===== src/rtl/npc_pc_unit_pkg.sv =====
// Shared definitions for the next-PC unit: next-PC select encodings and the
// default reset / exception-vector addresses.
package npc_pc_unit_pkg;

    // D_NPCSel encoding produced by the D-stage decoder
    typedef enum logic [1:0] {
        NPC_SEQ = 2'b00,  // fall through (past the delay slot)
        NPC_BR  = 2'b01,  // conditional branch
        NPC_J   = 2'b10,  // j / jal
        NPC_JR  = 2'b11   // jr / jalr
    } npc_sel_e;

    localparam logic [31:0] RESET_PC = 32'h0000_3000;
    localparam logic [31:0] EXC_VEC  = 32'h0000_4180;

endpackage


===== src/rtl/npc_pc_unit_if.sv =====
// Signal bundle between the pipeline (decoder, hazard unit, E stage,
// exception unit) and the next-PC unit. The unit itself uses the slave
// modport; the pipeline side uses master.
interface npc_pc_unit_if #(
    parameter int PC_W = 32
);
    // pipeline -> unit
    logic            stall;
    logic [PC_W-1:0] D_PCplus4;
    logic [25:0]     D_Imm26;
    logic [PC_W-1:0] D_RsData;
    logic [1:0]      D_NPCSel;
    logic            D_CMPResult;
    logic            D_Link;
    logic            D_IsRet;
    logic            D_RsHazard;
    logic            E_RetMiss;
    logic [PC_W-1:0] E_RetTarget;
    logic            exc_req;
    logic            eret_req;
    logic [PC_W-1:0] epc;
    // unit -> pipeline
    logic [PC_W-1:0] F_PC;
    logic [PC_W-1:0] D_PCplus8;
    logic            ras_pred;
    logic            ras_flush;
    logic            F_AdEL;

    modport master (
        output stall, D_PCplus4, D_Imm26, D_RsData, D_NPCSel, D_CMPResult,
               D_Link, D_IsRet, D_RsHazard, E_RetMiss, E_RetTarget,
               exc_req, eret_req, epc,
        input  F_PC, D_PCplus8, ras_pred, ras_flush, F_AdEL
    );

    modport slave (
        input  stall, D_PCplus4, D_Imm26, D_RsData, D_NPCSel, D_CMPResult,
               D_Link, D_IsRet, D_RsHazard, E_RetMiss, E_RetTarget,
               exc_req, eret_req, epc,
        output F_PC, D_PCplus8, ras_pred, ras_flush, F_AdEL
    );

endinterface


===== src/rtl/npc_ras.sv =====
// Return-address stack: circular buffer of DEPTH link addresses.
// Top of stack is mem[ptr-1]. A push onto a full stack overwrites the oldest
// entry; a pop on an empty stack does nothing; push+pop in the same cycle
// replaces the top entry and leaves the depth unchanged.
module npc_ras #(
    parameter int PC_W  = 32,
    parameter int DEPTH = 4     // power of two, >= 2
) (
    input  logic            clk,
    input  logic            reset_n,
    input  logic            push,
    input  logic            pop,
    input  logic [PC_W-1:0] push_data,
    output logic [PC_W-1:0] top,
    output logic            nonempty
);

    localparam int PTR_W = $clog2(DEPTH);
    localparam int CNT_W = PTR_W + 1;

    logic [PC_W-1:0]  mem [DEPTH];
    logic [PTR_W-1:0] ptr;
    logic [PTR_W-1:0] top_idx;
    logic [CNT_W-1:0] count;
    logic             do_pop;

    assign top_idx  = ptr - PTR_W'(1);
    assign top      = mem[top_idx];
    assign nonempty = (count != '0);
    assign do_pop   = pop & nonempty;

    // Pointer and occupancy bookkeeping
    // NOTE: sequential state uses non-blocking (<=) so every flop samples pre-edge values.
    always_ff @(posedge clk or negedge reset_n) begin
        if (!reset_n) begin
            ptr   <= '0;
            count <= '0;
        end else if (push && do_pop) begin
            // top replaced in place: pointer and depth stay put
        end else if (push) begin
            ptr <= ptr + PTR_W'(1);
            if (count != CNT_W'(DEPTH))
                count <= count + CNT_W'(1);
        end else if (do_pop) begin
            ptr   <= ptr - PTR_W'(1);
            count <= count - CNT_W'(1);
        end
    end

    // Entry storage; a combined push+pop overwrites the current top
    // NOTE: storage is deliberately not reset -- count==0 already marks every entry invalid.
    always_ff @(posedge clk) begin
        if (push)
            mem[do_pop ? top_idx : ptr] <= push_data;
    end

endmodule


===== src/rtl/npc_pc_unit.sv =====
// Next-PC generator and fetch PC register for a MIPS pipeline with branch
// delay slot. Control transfers are resolved in D; redirects from the
// exception unit and from E (return mispredict) override them, and a
// return-address stack predicts jr $ra while rs is still hazarded.
// Optional feature: define NPC_ALIGN_CHK_EN to get a registered fetch
// misalignment flag on F_AdEL; otherwise F_AdEL is tied low.
module npc_pc_unit #(
    parameter int              PC_W      = 32,
    parameter int              RAS_DEPTH = 4,
    parameter logic [PC_W-1:0] RESET_PC  = npc_pc_unit_pkg::RESET_PC,
    parameter logic [PC_W-1:0] EXC_VEC   = npc_pc_unit_pkg::EXC_VEC
) (
    input  logic               clk,
    input  logic               reset_n,
    npc_pc_unit_if.slave       bus
);

    import npc_pc_unit_pkg::*;

    npc_sel_e        sel;
    logic [PC_W-1:0] seq_pc;
    logic [PC_W-1:0] br_off;
    logic [PC_W-1:0] br_pc;
    logic [PC_W-1:0] j_pc;
    logic [PC_W-1:0] jr_pc;
    logic [PC_W-1:0] tgt_pc;
    logic [PC_W-1:0] f_pc_d;
    logic [PC_W-1:0] f_pc_q;
    logic [PC_W-1:0] ras_top;
    logic            ras_nonempty;
    logic            ras_pred;
    logic            redirect;
    logic            ras_en;
    logic            ras_push;
    logic            ras_pop;

    assign sel = npc_sel_e'(bus.D_NPCSel);

    // Candidate targets; all adds wrap modulo 2^PC_W
    assign seq_pc = bus.D_PCplus4 + PC_W'(4);
    assign br_off = {{(PC_W-18){bus.D_Imm26[15]}}, bus.D_Imm26[15:0], 2'b00};
    assign br_pc  = bus.D_PCplus4 + br_off;
    assign j_pc   = {bus.D_PCplus4[PC_W-1:28], bus.D_Imm26, 2'b00};

    // Use the stack top only when rs is not yet available and there is an entry
    assign ras_pred = bus.D_IsRet & bus.D_RsHazard & ras_nonempty;
    assign jr_pc    = ras_pred ? ras_top : bus.D_RsData;

    // Target select from the D-stage decode
    always_comb begin
        // NOTE: default assignment first so no path leaves tgt_pc unassigned (no latch).
        tgt_pc = seq_pc;
        case (sel)
            NPC_SEQ: tgt_pc = seq_pc;
            NPC_BR:  tgt_pc = bus.D_CMPResult ? br_pc : seq_pc;
            NPC_J:   tgt_pc = j_pc;
            NPC_JR:  tgt_pc = jr_pc;
            default: tgt_pc = seq_pc;
        endcase
    end

    assign redirect = bus.exc_req | bus.eret_req | bus.E_RetMiss;

    // Fetch PC source, highest priority first
    always_comb begin
        f_pc_d = tgt_pc;
        if (bus.exc_req)
            f_pc_d = EXC_VEC;
        else if (bus.eret_req)
            f_pc_d = bus.epc;
        else if (bus.E_RetMiss)
            f_pc_d = bus.E_RetTarget;
        else if (bus.stall)
            f_pc_d = f_pc_q;
    end

    // Fetch PC register
    always_ff @(posedge clk or negedge reset_n) begin
        if (!reset_n)
            f_pc_q <= RESET_PC;
        else
            f_pc_q <= f_pc_d;
    end

    // The stack only moves on an instruction that actually advances out of D;
    // redirects leave it untouched (no repair on exception or mispredict)
    assign ras_en   = ~bus.stall & ~redirect;
    assign ras_push = ras_en & bus.D_Link;
    assign ras_pop  = ras_en & (sel == NPC_JR) & bus.D_IsRet;

    npc_ras #(
        .PC_W  (PC_W),
        .DEPTH (RAS_DEPTH)
    ) u_ras (
        .clk       (clk),
        .reset_n   (reset_n),
        .push      (ras_push),
        .pop       (ras_pop),
        .push_data (seq_pc),
        .top       (ras_top),
        .nonempty  (ras_nonempty)
    );

    assign bus.F_PC      = f_pc_q;
    assign bus.D_PCplus8 = seq_pc;
    assign bus.ras_pred  = ras_pred;
    assign bus.ras_flush = bus.E_RetMiss;

`ifdef NPC_ALIGN_CHK_EN
    logic adel_q;

    // Misalignment flag travels with the PC it describes; the PC is still loaded
    always_ff @(posedge clk or negedge reset_n) begin
        if (!reset_n)
            adel_q <= 1'b0;
        else
            adel_q <= |f_pc_d[1:0];
    end

    assign bus.F_AdEL = adel_q;
`else
    assign bus.F_AdEL = 1'b0;
`endif

endmodule


===== src/flat_wrapper.sv =====
// flat-port wrapper written by rule: the top's interface ports become plain ports
module npc_pc_unit_flat import npc_pc_unit_pkg::*;
#(
    parameter int              PC_W      = 32,
    parameter int              RAS_DEPTH = 4,
    parameter logic [PC_W-1:0] RESET_PC  = npc_pc_unit_pkg::RESET_PC,
    parameter logic [PC_W-1:0] EXC_VEC   = npc_pc_unit_pkg::EXC_VEC
)
  (clk, reset_n, bus_stall, bus_D_PCplus4, bus_D_Imm26, bus_D_RsData, bus_D_NPCSel, bus_D_CMPResult, bus_D_Link, bus_D_IsRet, bus_D_RsHazard, bus_E_RetMiss, bus_E_RetTarget, bus_exc_req, bus_eret_req, bus_epc, bus_F_PC, bus_D_PCplus8, bus_ras_pred, bus_ras_flush, bus_F_AdEL);
  npc_pc_unit_if #(.PC_W(PC_W)) bus_i ();
  input  logic clk;
  input  logic reset_n;
  input wire logic [$bits(bus_i.stall)-1:0] bus_stall;
  input wire logic [$bits(bus_i.D_PCplus4)-1:0] bus_D_PCplus4;
  input wire logic [$bits(bus_i.D_Imm26)-1:0] bus_D_Imm26;
  input wire logic [$bits(bus_i.D_RsData)-1:0] bus_D_RsData;
  input wire logic [$bits(bus_i.D_NPCSel)-1:0] bus_D_NPCSel;
  input wire logic [$bits(bus_i.D_CMPResult)-1:0] bus_D_CMPResult;
  input wire logic [$bits(bus_i.D_Link)-1:0] bus_D_Link;
  input wire logic [$bits(bus_i.D_IsRet)-1:0] bus_D_IsRet;
  input wire logic [$bits(bus_i.D_RsHazard)-1:0] bus_D_RsHazard;
  input wire logic [$bits(bus_i.E_RetMiss)-1:0] bus_E_RetMiss;
  input wire logic [$bits(bus_i.E_RetTarget)-1:0] bus_E_RetTarget;
  input wire logic [$bits(bus_i.exc_req)-1:0] bus_exc_req;
  input wire logic [$bits(bus_i.eret_req)-1:0] bus_eret_req;
  input wire logic [$bits(bus_i.epc)-1:0] bus_epc;
  output wire logic [$bits(bus_i.F_PC)-1:0] bus_F_PC;
  output wire logic [$bits(bus_i.D_PCplus8)-1:0] bus_D_PCplus8;
  output wire logic [$bits(bus_i.ras_pred)-1:0] bus_ras_pred;
  output wire logic [$bits(bus_i.ras_flush)-1:0] bus_ras_flush;
  output wire logic [$bits(bus_i.F_AdEL)-1:0] bus_F_AdEL;
  assign bus_i.stall = bus_stall;
  assign bus_i.D_PCplus4 = bus_D_PCplus4;
  assign bus_i.D_Imm26 = bus_D_Imm26;
  assign bus_i.D_RsData = bus_D_RsData;
  assign bus_i.D_NPCSel = bus_D_NPCSel;
  assign bus_i.D_CMPResult = bus_D_CMPResult;
  assign bus_i.D_Link = bus_D_Link;
  assign bus_i.D_IsRet = bus_D_IsRet;
  assign bus_i.D_RsHazard = bus_D_RsHazard;
  assign bus_i.E_RetMiss = bus_E_RetMiss;
  assign bus_i.E_RetTarget = bus_E_RetTarget;
  assign bus_i.exc_req = bus_exc_req;
  assign bus_i.eret_req = bus_eret_req;
  assign bus_i.epc = bus_epc;
  assign bus_F_PC = bus_i.F_PC;
  assign bus_D_PCplus8 = bus_i.D_PCplus8;
  assign bus_ras_pred = bus_i.ras_pred;
  assign bus_ras_flush = bus_i.ras_flush;
  assign bus_F_AdEL = bus_i.F_AdEL;
  npc_pc_unit #(.PC_W(PC_W), .RAS_DEPTH(RAS_DEPTH), .RESET_PC(RESET_PC), .EXC_VEC(EXC_VEC)) u_core (.clk(clk), .reset_n(reset_n), .bus(bus_i));
endmodule

===== config.mk =====
export PLATFORM = ihp-sg13g2
export DESIGN_NAME = npc_pc_unit_flat
export DESIGN_NICKNAME = d
export VERILOG_FILES = /design/src/rtl/npc_pc_unit_pkg.sv /design/src/rtl/npc_pc_unit_if.sv /design/src/rtl/npc_ras.sv /design/src/rtl/npc_pc_unit.sv /design/src/flat_wrapper.sv
export SDC_FILE = /design/constraint.sdc
export NUM_CORES = 1
export LEC_CHECK = 0
export BUFFER_PORTS_ARGS = -buffer_cell sg13g2_buf_4
export CAP_MARGIN = 5
export CORE_MARGIN = 20
export CORE_UTILIZATION = 58
export DETAILED_ROUTE_END_ITERATION = 16
export PLACE_DENSITY = 0.88
export SLEW_MARGIN = 30
export SYNTH_ARGS = -nofsm -noshare
export SYNTH_HDL_FRONTEND = slang
export SYNTH_SLANG_ARGS = --single-unit

===== constraint.sdc =====
create_clock -name clk -period 2.1 [get_ports clk]
set_input_delay 0.105 -clock clk [delete_from_list [all_inputs] [get_ports clk]]
set_output_delay 0.105 -clock clk [all_outputs]
set_load 0.02 [all_outputs]

-- Yosys cells after proc, flatten, opt, wreduce, memory -nomap -nowiden
Memories as Yosys holds them, arrays and structs flattened.
Cells that the tools add are included.
- bits in writable memories: 128
- output and inout bits: 67
- memories kept: 1
- word-level logic and storage cells: 47
- register bits after elaboration: 37
- bits of input ports: 166
- bitwise operators: 12
- mux-type cells: 14
- reduce and logical (&&, ||, !) cells: 5
- equal/unequal tests: 6
- add/sub/neg operators: 6
- memory list (memory ; words ; width ; rd ports ; clocked after memory_dff ; write ports ; line ; text):
    u_core.u_ras.mem ; 4 ; 32 ; 1 ; 0 ; 1 ; npc_ras.sv:21 ; logic [PC_W-1:0] mem [DEPTH];
- operators with widths (operator ; count):
    $mux W32 ; 6
    $pmux W32 S4 ; 1
    $add A32 B3 Y32 const B ; 1
    $add A32 B32 Y32 ; 1
    $mux W3 ; 3
    $and A1 B1 Y1 ; 7
    $eq A2 B2 Y1 const B ; 2
    $mux W2 ; 2
    $ne A4 B1 Y1 const B ; 1
    $add A3 B1 Y3 const B ; 1
    $ne A3 B3 Y1 const B ; 1
    $not A1 Y1 ; 3
    $reduce_and A3 Y1 ; 1
    $reduce_bool A3 Y1 ; 1
    $sub A3 B1 Y3 const B ; 1
    $add A2 B1 Y2 const B ; 1
    $eq A2 B1 Y1 const B ; 1
    $logic_not A2 Y1 ; 1
    $mux W1 ; 2
    $ne A2 B1 Y1 const B ; 1
    $or A1 B1 Y1 ; 2
    $reduce_bool A2 Y1 ; 1
    $sub A2 B1 Y2 const B ; 1
    $logic_and A1 B1 Y1 ; 1

-- Depth between registers and ports, before layout
- depth after elaboration: 10
- mapped depth: 13
- depth with buffers taken out: 10

-- Hierarchy
From an unflattened synthesis, not the netlist that was laid out.
- cells, all modules: 1254
- area total of the unflattened synthesis: 21256.1 µm²
- by module, submodules not included (module ; cells an instance ; sequential area each (µm²) ; instances ; area an instance (µm²)):
    npc_ras ; 366 ; 6515.5 ; 1 ; 10993.4
    npc_pc_unit ; 888 ; 1567.6 ; 1 ; 10262.7

-- Worst setup path before layout
No wires, ideal clock.
- path type: input -> register
- start point: input bus_D_PCplus4[4]
- end point: register u_core.f_pc_q[16], in the netlist u_core.bus.F_PC[16]
- path slack: 0.409 ns
- required time: 1.975 ns
- buffers on the path: 3
- setup time: 0.125 ns
- arrival time: 1.567 ns
- cell stages on the path: 13
- cell sequence: buf_16 -> and4_1 -> buf_2 -> and4_1 -> buf_8 -> and4_1 -> nand2_1 -> xnor2_1 -> inv_1 -> o21ai_1 -> o21ai_1 -> a221oi_1 -> o21ai_1
- cells in the longest elaborated chain, start to end: 7
- elaborated cells on any way between the ends: 8
- those cells by class: add/sub (2); mux (6)
- RTL lines (item ; line ; text):
    start: declaration ; flat_wrapper.sv:14 ; input wire logic [$bits(bus_i.D_PCplus4)-1:0] bus_D_PCplus4;
    $add A32 B3 Y32 * ; npc_pc_unit.sv:40 ; assign seq_pc = bus.D_PCplus4 + PC_W'(4);
    via bus_D_PCplus8[16] ; flat_wrapper.sv:28 ; output wire logic [$bits(bus_i.D_PCplus8)-1:0] bus_D_PCplus8;
    $mux W32 ; npc_pc_unit.sv:55 ; NPC_BR: tgt_pc = bus.D_CMPResult ? br_pc : seq_pc;
    $pmux W32 S4 * ; npc_pc_unit.sv:53 ; case (sel)
    $mux W32 * ; npc_pc_unit.sv:73 ; else if (bus.stall)
    $mux W32 * ; npc_pc_unit.sv:71 ; else if (bus.E_RetMiss)
    $mux W32 * ; npc_pc_unit.sv:69 ; else if (bus.eret_req)
    $mux W32 * ; npc_pc_unit.sv:67 ; if (bus.exc_req)
    end signal: assignment ; npc_pc_unit.sv:82 ; f_pc_q <= f_pc_d;
    end: declaration ; npc_pc_unit.sv:28 ; logic [PC_W-1:0] f_pc_q;
Mark *: on every way through the listed nets, which the timed path passes. The rest lies on a longest branch. The select of a mux whose other input is x is not followed.
A chain may end at the register's enable or synchronous reset.

-- Worst setup path after layout
- start point: register u_core.u_ras.ptr[1]
- end point: memory u_core.u_ras.mem[1][17]
- cells in the longest elaborated chain, start to end: 2
- RTL lines (item ; line ; text):
    start: declaration ; npc_ras.sv:22 ; logic [PTR_W-1:0] ptr;
    start signal: assignment ; npc_ras.sv:41 ; ptr <= ptr + PTR_W'(1);
    start signal: assignment ; npc_ras.sv:45 ; ptr <= ptr - PTR_W'(1);
    $sub A2 B1 Y2 ; npc_ras.sv:27 ; assign top_idx = ptr - PTR_W'(1);
    $mux W2 * ; -- ;
    end: declaration ; npc_ras.sv:21 ;
Mark *: on every way between the ends. The rest lies on a longest branch, timed or not.

==> impl_metrics.tcl <==
set metrics [dict create \
    outcome "complete, but fails checks" \
    violations "fanout limit" \
    critical_path_class "flop to flop" \
    finClkSkew_ps 16.2 \
    clk_pin_slew_ps 30 \
    layout_commonest_cell "buf_4" \
    cpMostUsedCell "buf_1" \
    ys_seq_area_share_pct 39.6 \
    cts_tree "built" \
    final_antenna_net_count 0 \
    crit_slowest_cell "dfrbpq_1" \
    vias_per_cell 6.89 \
    cts_buffer_depth 3 \
    dpl.hpwl_um 44400 \
    pwr-share-seq_pct 48.9 \
    layout_common_cells "buf_4 (232), dfrbpq_1 (165), nor2_1 (160)" \
    critPathMaxStageDelay_ps 340 \
    critPathRequiredTime_ps 2340 \
    grt_pass1_wl_um 89800 \
    finalHoldViolCount 0 \
    drt_first_iter_violations 1319 \
    antenna_found_initial 0 \
    n_tap_cell 0 \
    core_area_um2 34000 \
    tns_ps 0 \
    fin_area_um2 26600 \
    critPathMaxFanout 8 \
    vias 12500 \
    leakage_nw 687 \
    yosys_warnings 1 \
    cts_buffers 49 \
    timing.final.crit_share_pct 96.5 \
    critPathCaptureType "flop" \
    synth_cells 1359 \
    die_h_um 228 \
    wl_per_cell_um 33.7 \
    postSynthAreaPerCell_um2 15.0 \
    area_growth_pct 30.5 \
    initial_core_util_pct 60.0 \
    die_x_um 228 \
    swShare_pct 24.2 \
    clkPwrFrac_pct 27.4 \
    gp_congestion 0.578 \
    max_clock_freq_mhz 493 \
    cp_num_buf_inv 4 \
    dpl-instance-area_um2 24700 \
    drt_drc_violations_left 0 \
    clk_root_buffer_cell "buf_8" \
    powerDensity_nw_per_um2 468 \
    num_rows 48 \
    p_int_mw 9.44 \
    maxSlewHeadroom_pct 81.4 \
    clock_latency_ps 380 \
    pwr-share-comb_pct 23.7 \
    yosys.cell_types.count 37 \
    first_pass_iters 5 \
    cts_htree_levels 5 \
    grt_pass1_vias 11900 \
    finalWirelength_um 61200 \
    fanout_violations 1 \
    cp-start-kind "flop" \
    hold_path_class "primary input to flop" \
    setup-violations-final 0 \
    min_period_ps 2030 \
    drive_above_1_share_pct 16.9 \
    die_area_um2 51800 \
    ys_ff_latch 165 \
    worstPathCellList "buf_2, buf_1, nor2b_1, nand2b_1, a21oi_1, buf_1, buf_1, nor2_1, a21oi_1" \
    ys.flop_type "dfrbpq_1" \
    grt_max_degree 17 \
    max-cap-violations 0 \
    tightestPinTransition_ps 466 \
    boundaryPins 233 \
    peakVddDrop_uv 8530 \
    syn-cell-area_um2 20400 \
    diodes 0 \
    grt_remaining_overflow 0 \
    track_usage_pct 15.3 \
    port_buffers 231 \
    report.final.slew_viol_count 0 \
    nets 1977 \
    crit_family "buffers and inverters" \
    rsz0062_at_grt "false" \
    clkSinkCount 165 \
    p_sw_mw 3.01 \
    worst_ep_arrival_time_ps 2270 \
]
==> metrics by stage <==
| stage | hold WS (ps) | cells | worst slack, ps | util [%] | total power, mW |
|---|---|---|---|---|---|
| 3_3_place_gp | 271 | 1738 | 143 | 72.8 | 8.64 |
| 5_1_grt | 11.5 | 1814 | 14.1 | 78.4 | 12.8 |
| 3_5_place_dp | 278 | 1738 | 89.4 | 72.8 | 8.79 |
| 4_1_cts | 6.60 | 1811 | 169 | 78.2 | 12.3 |
| 6_report | 27.9 | 1814 | 73.2 | 78.4 | 12.5 |
| 2_1_floorplan | 202 | 1486 | 409 | - | 7.86 |
==> cell usage after synthesis, drive strengths merged (12+ instances only) <==
cell / n / area share (%)
mux4: 32 / 6.0
mux2: 43 / 3.8
a22oi: 23 / 1.2
xor2: 28 / 2.0
nor2: 162 / 5.8
nor3: 40 / 1.9
nand3: 39 / 1.7
nor4: 14 / 0.91
nand2b: 33 / 1.5
inv: 65 / 1.7
dfrbpq: 165 / 40
o21ai: 142 / 6.3
a21o: 20 / 1.2
xnor2: 43 / 3.1
or2: 20 / 0.89
a21oi: 151 / 6.8
a221oi: 33 / 2.3
nor2b: 16 / 0.71
and2: 13 / 0.58
and3: 12 / 0.75
nand2: 100 / 3.6
buf: 130 / 5.4
==> path summary, 6_finish.rpt <==
path / from / slack [ps] / endpoint / cells past startpoint
setup / recovery: u_core.u_ras.ptr[1] / 70 / u_core.u_ras.mem[1][17] / 9
hold / removal: bus_D_PCplus4[31] / 30 / u_core.bus.F_PC[31] / 4
setup reg to reg: u_core.u_ras.ptr[1] / 70 / u_core.u_ras.mem[1][17] / 9
hold reg to reg: u_core.bus.F_PC[10] / 290 / u_core.bus.F_PC[10] / 2
max in group asynchronous: reset_n / 1210 / u_core.bus.F_PC[25] / 4
min in group asynchronous: reset_n / 330 / u_core.bus.F_PC[15] / 2
==> power groups by stage <==
stage | Combinational, mW | Clock (mW) | Sequential, mW
final | 2.95 | 3.41 | 6.09
after floorplan | 1.94 | 0 | 5.92
after detailed placement | 2.74 | 0 | 6.06
after global routing | 3.13 | 3.54 | 6.15
after global placement | 2.63 | 0 | 6.01
after CTS | 2.85 | 3.37 | 6.06
==> timing repair <==
| action | CTS | global route |
|---|---|---|
| hold endpoints to repair | 28 | 3 |
| endpoints found under the setup margin | 0 | 1 |
| hold buffers | 19 | 3 |
| resized for setup | 0 | 1 |
| setup buffers | 0 | 0 |
==> worst min-delay path: cells and delay by family <==
kind / cells / cell delay [ps]
buffers and inverters: 1 / 80
and+or+nand+nor: 3 / 170
==> logic make-up after synthesis <==
kind of cell              synth area share (%)
and+or+nand+nor                           20.4
AOI/OAI and AO/OA                         17.9
buffers and inverters                     7.12
DFF                                       39.6
muxes                                     9.80
xor gates and xnor gates                  5.05
other                                   0.0712
==> state kept, by name, summed over array words and instances (netlist names) <==
register and count:
u_core.u_ras.mem 128, u_core.bus.F_PC 32, u_core.u_ras.count 3, u_core.u_ras.ptr 2
==> cell type report <==
class / instances / area [um^2]
fill: 1322 / 7340
clock inverter: 5 / 27.2
multi-input combinational: 997 / 10800
inverter: 65 / 354
tie: 129 / 936
clock buffer: 49 / 1500
sequential: 165 / 8080
timing repair buffer: 404 / 4870
==> layer usage <==
layer / vias to the layer above / part of all wire, % / wire length, um / GRT usage (%)
Metal1: 5681 / - / - / -
Metal2: 5866 / 46 / 28200 / 38.3
Metal3: 942 / 43 / 26000 / 22.6
Metal4: 16 / 11 / 6860 / 2.11
Metal5: - / 0.19 / 116 / 0
No activity file was read; power rests on OpenSTA's default activity.
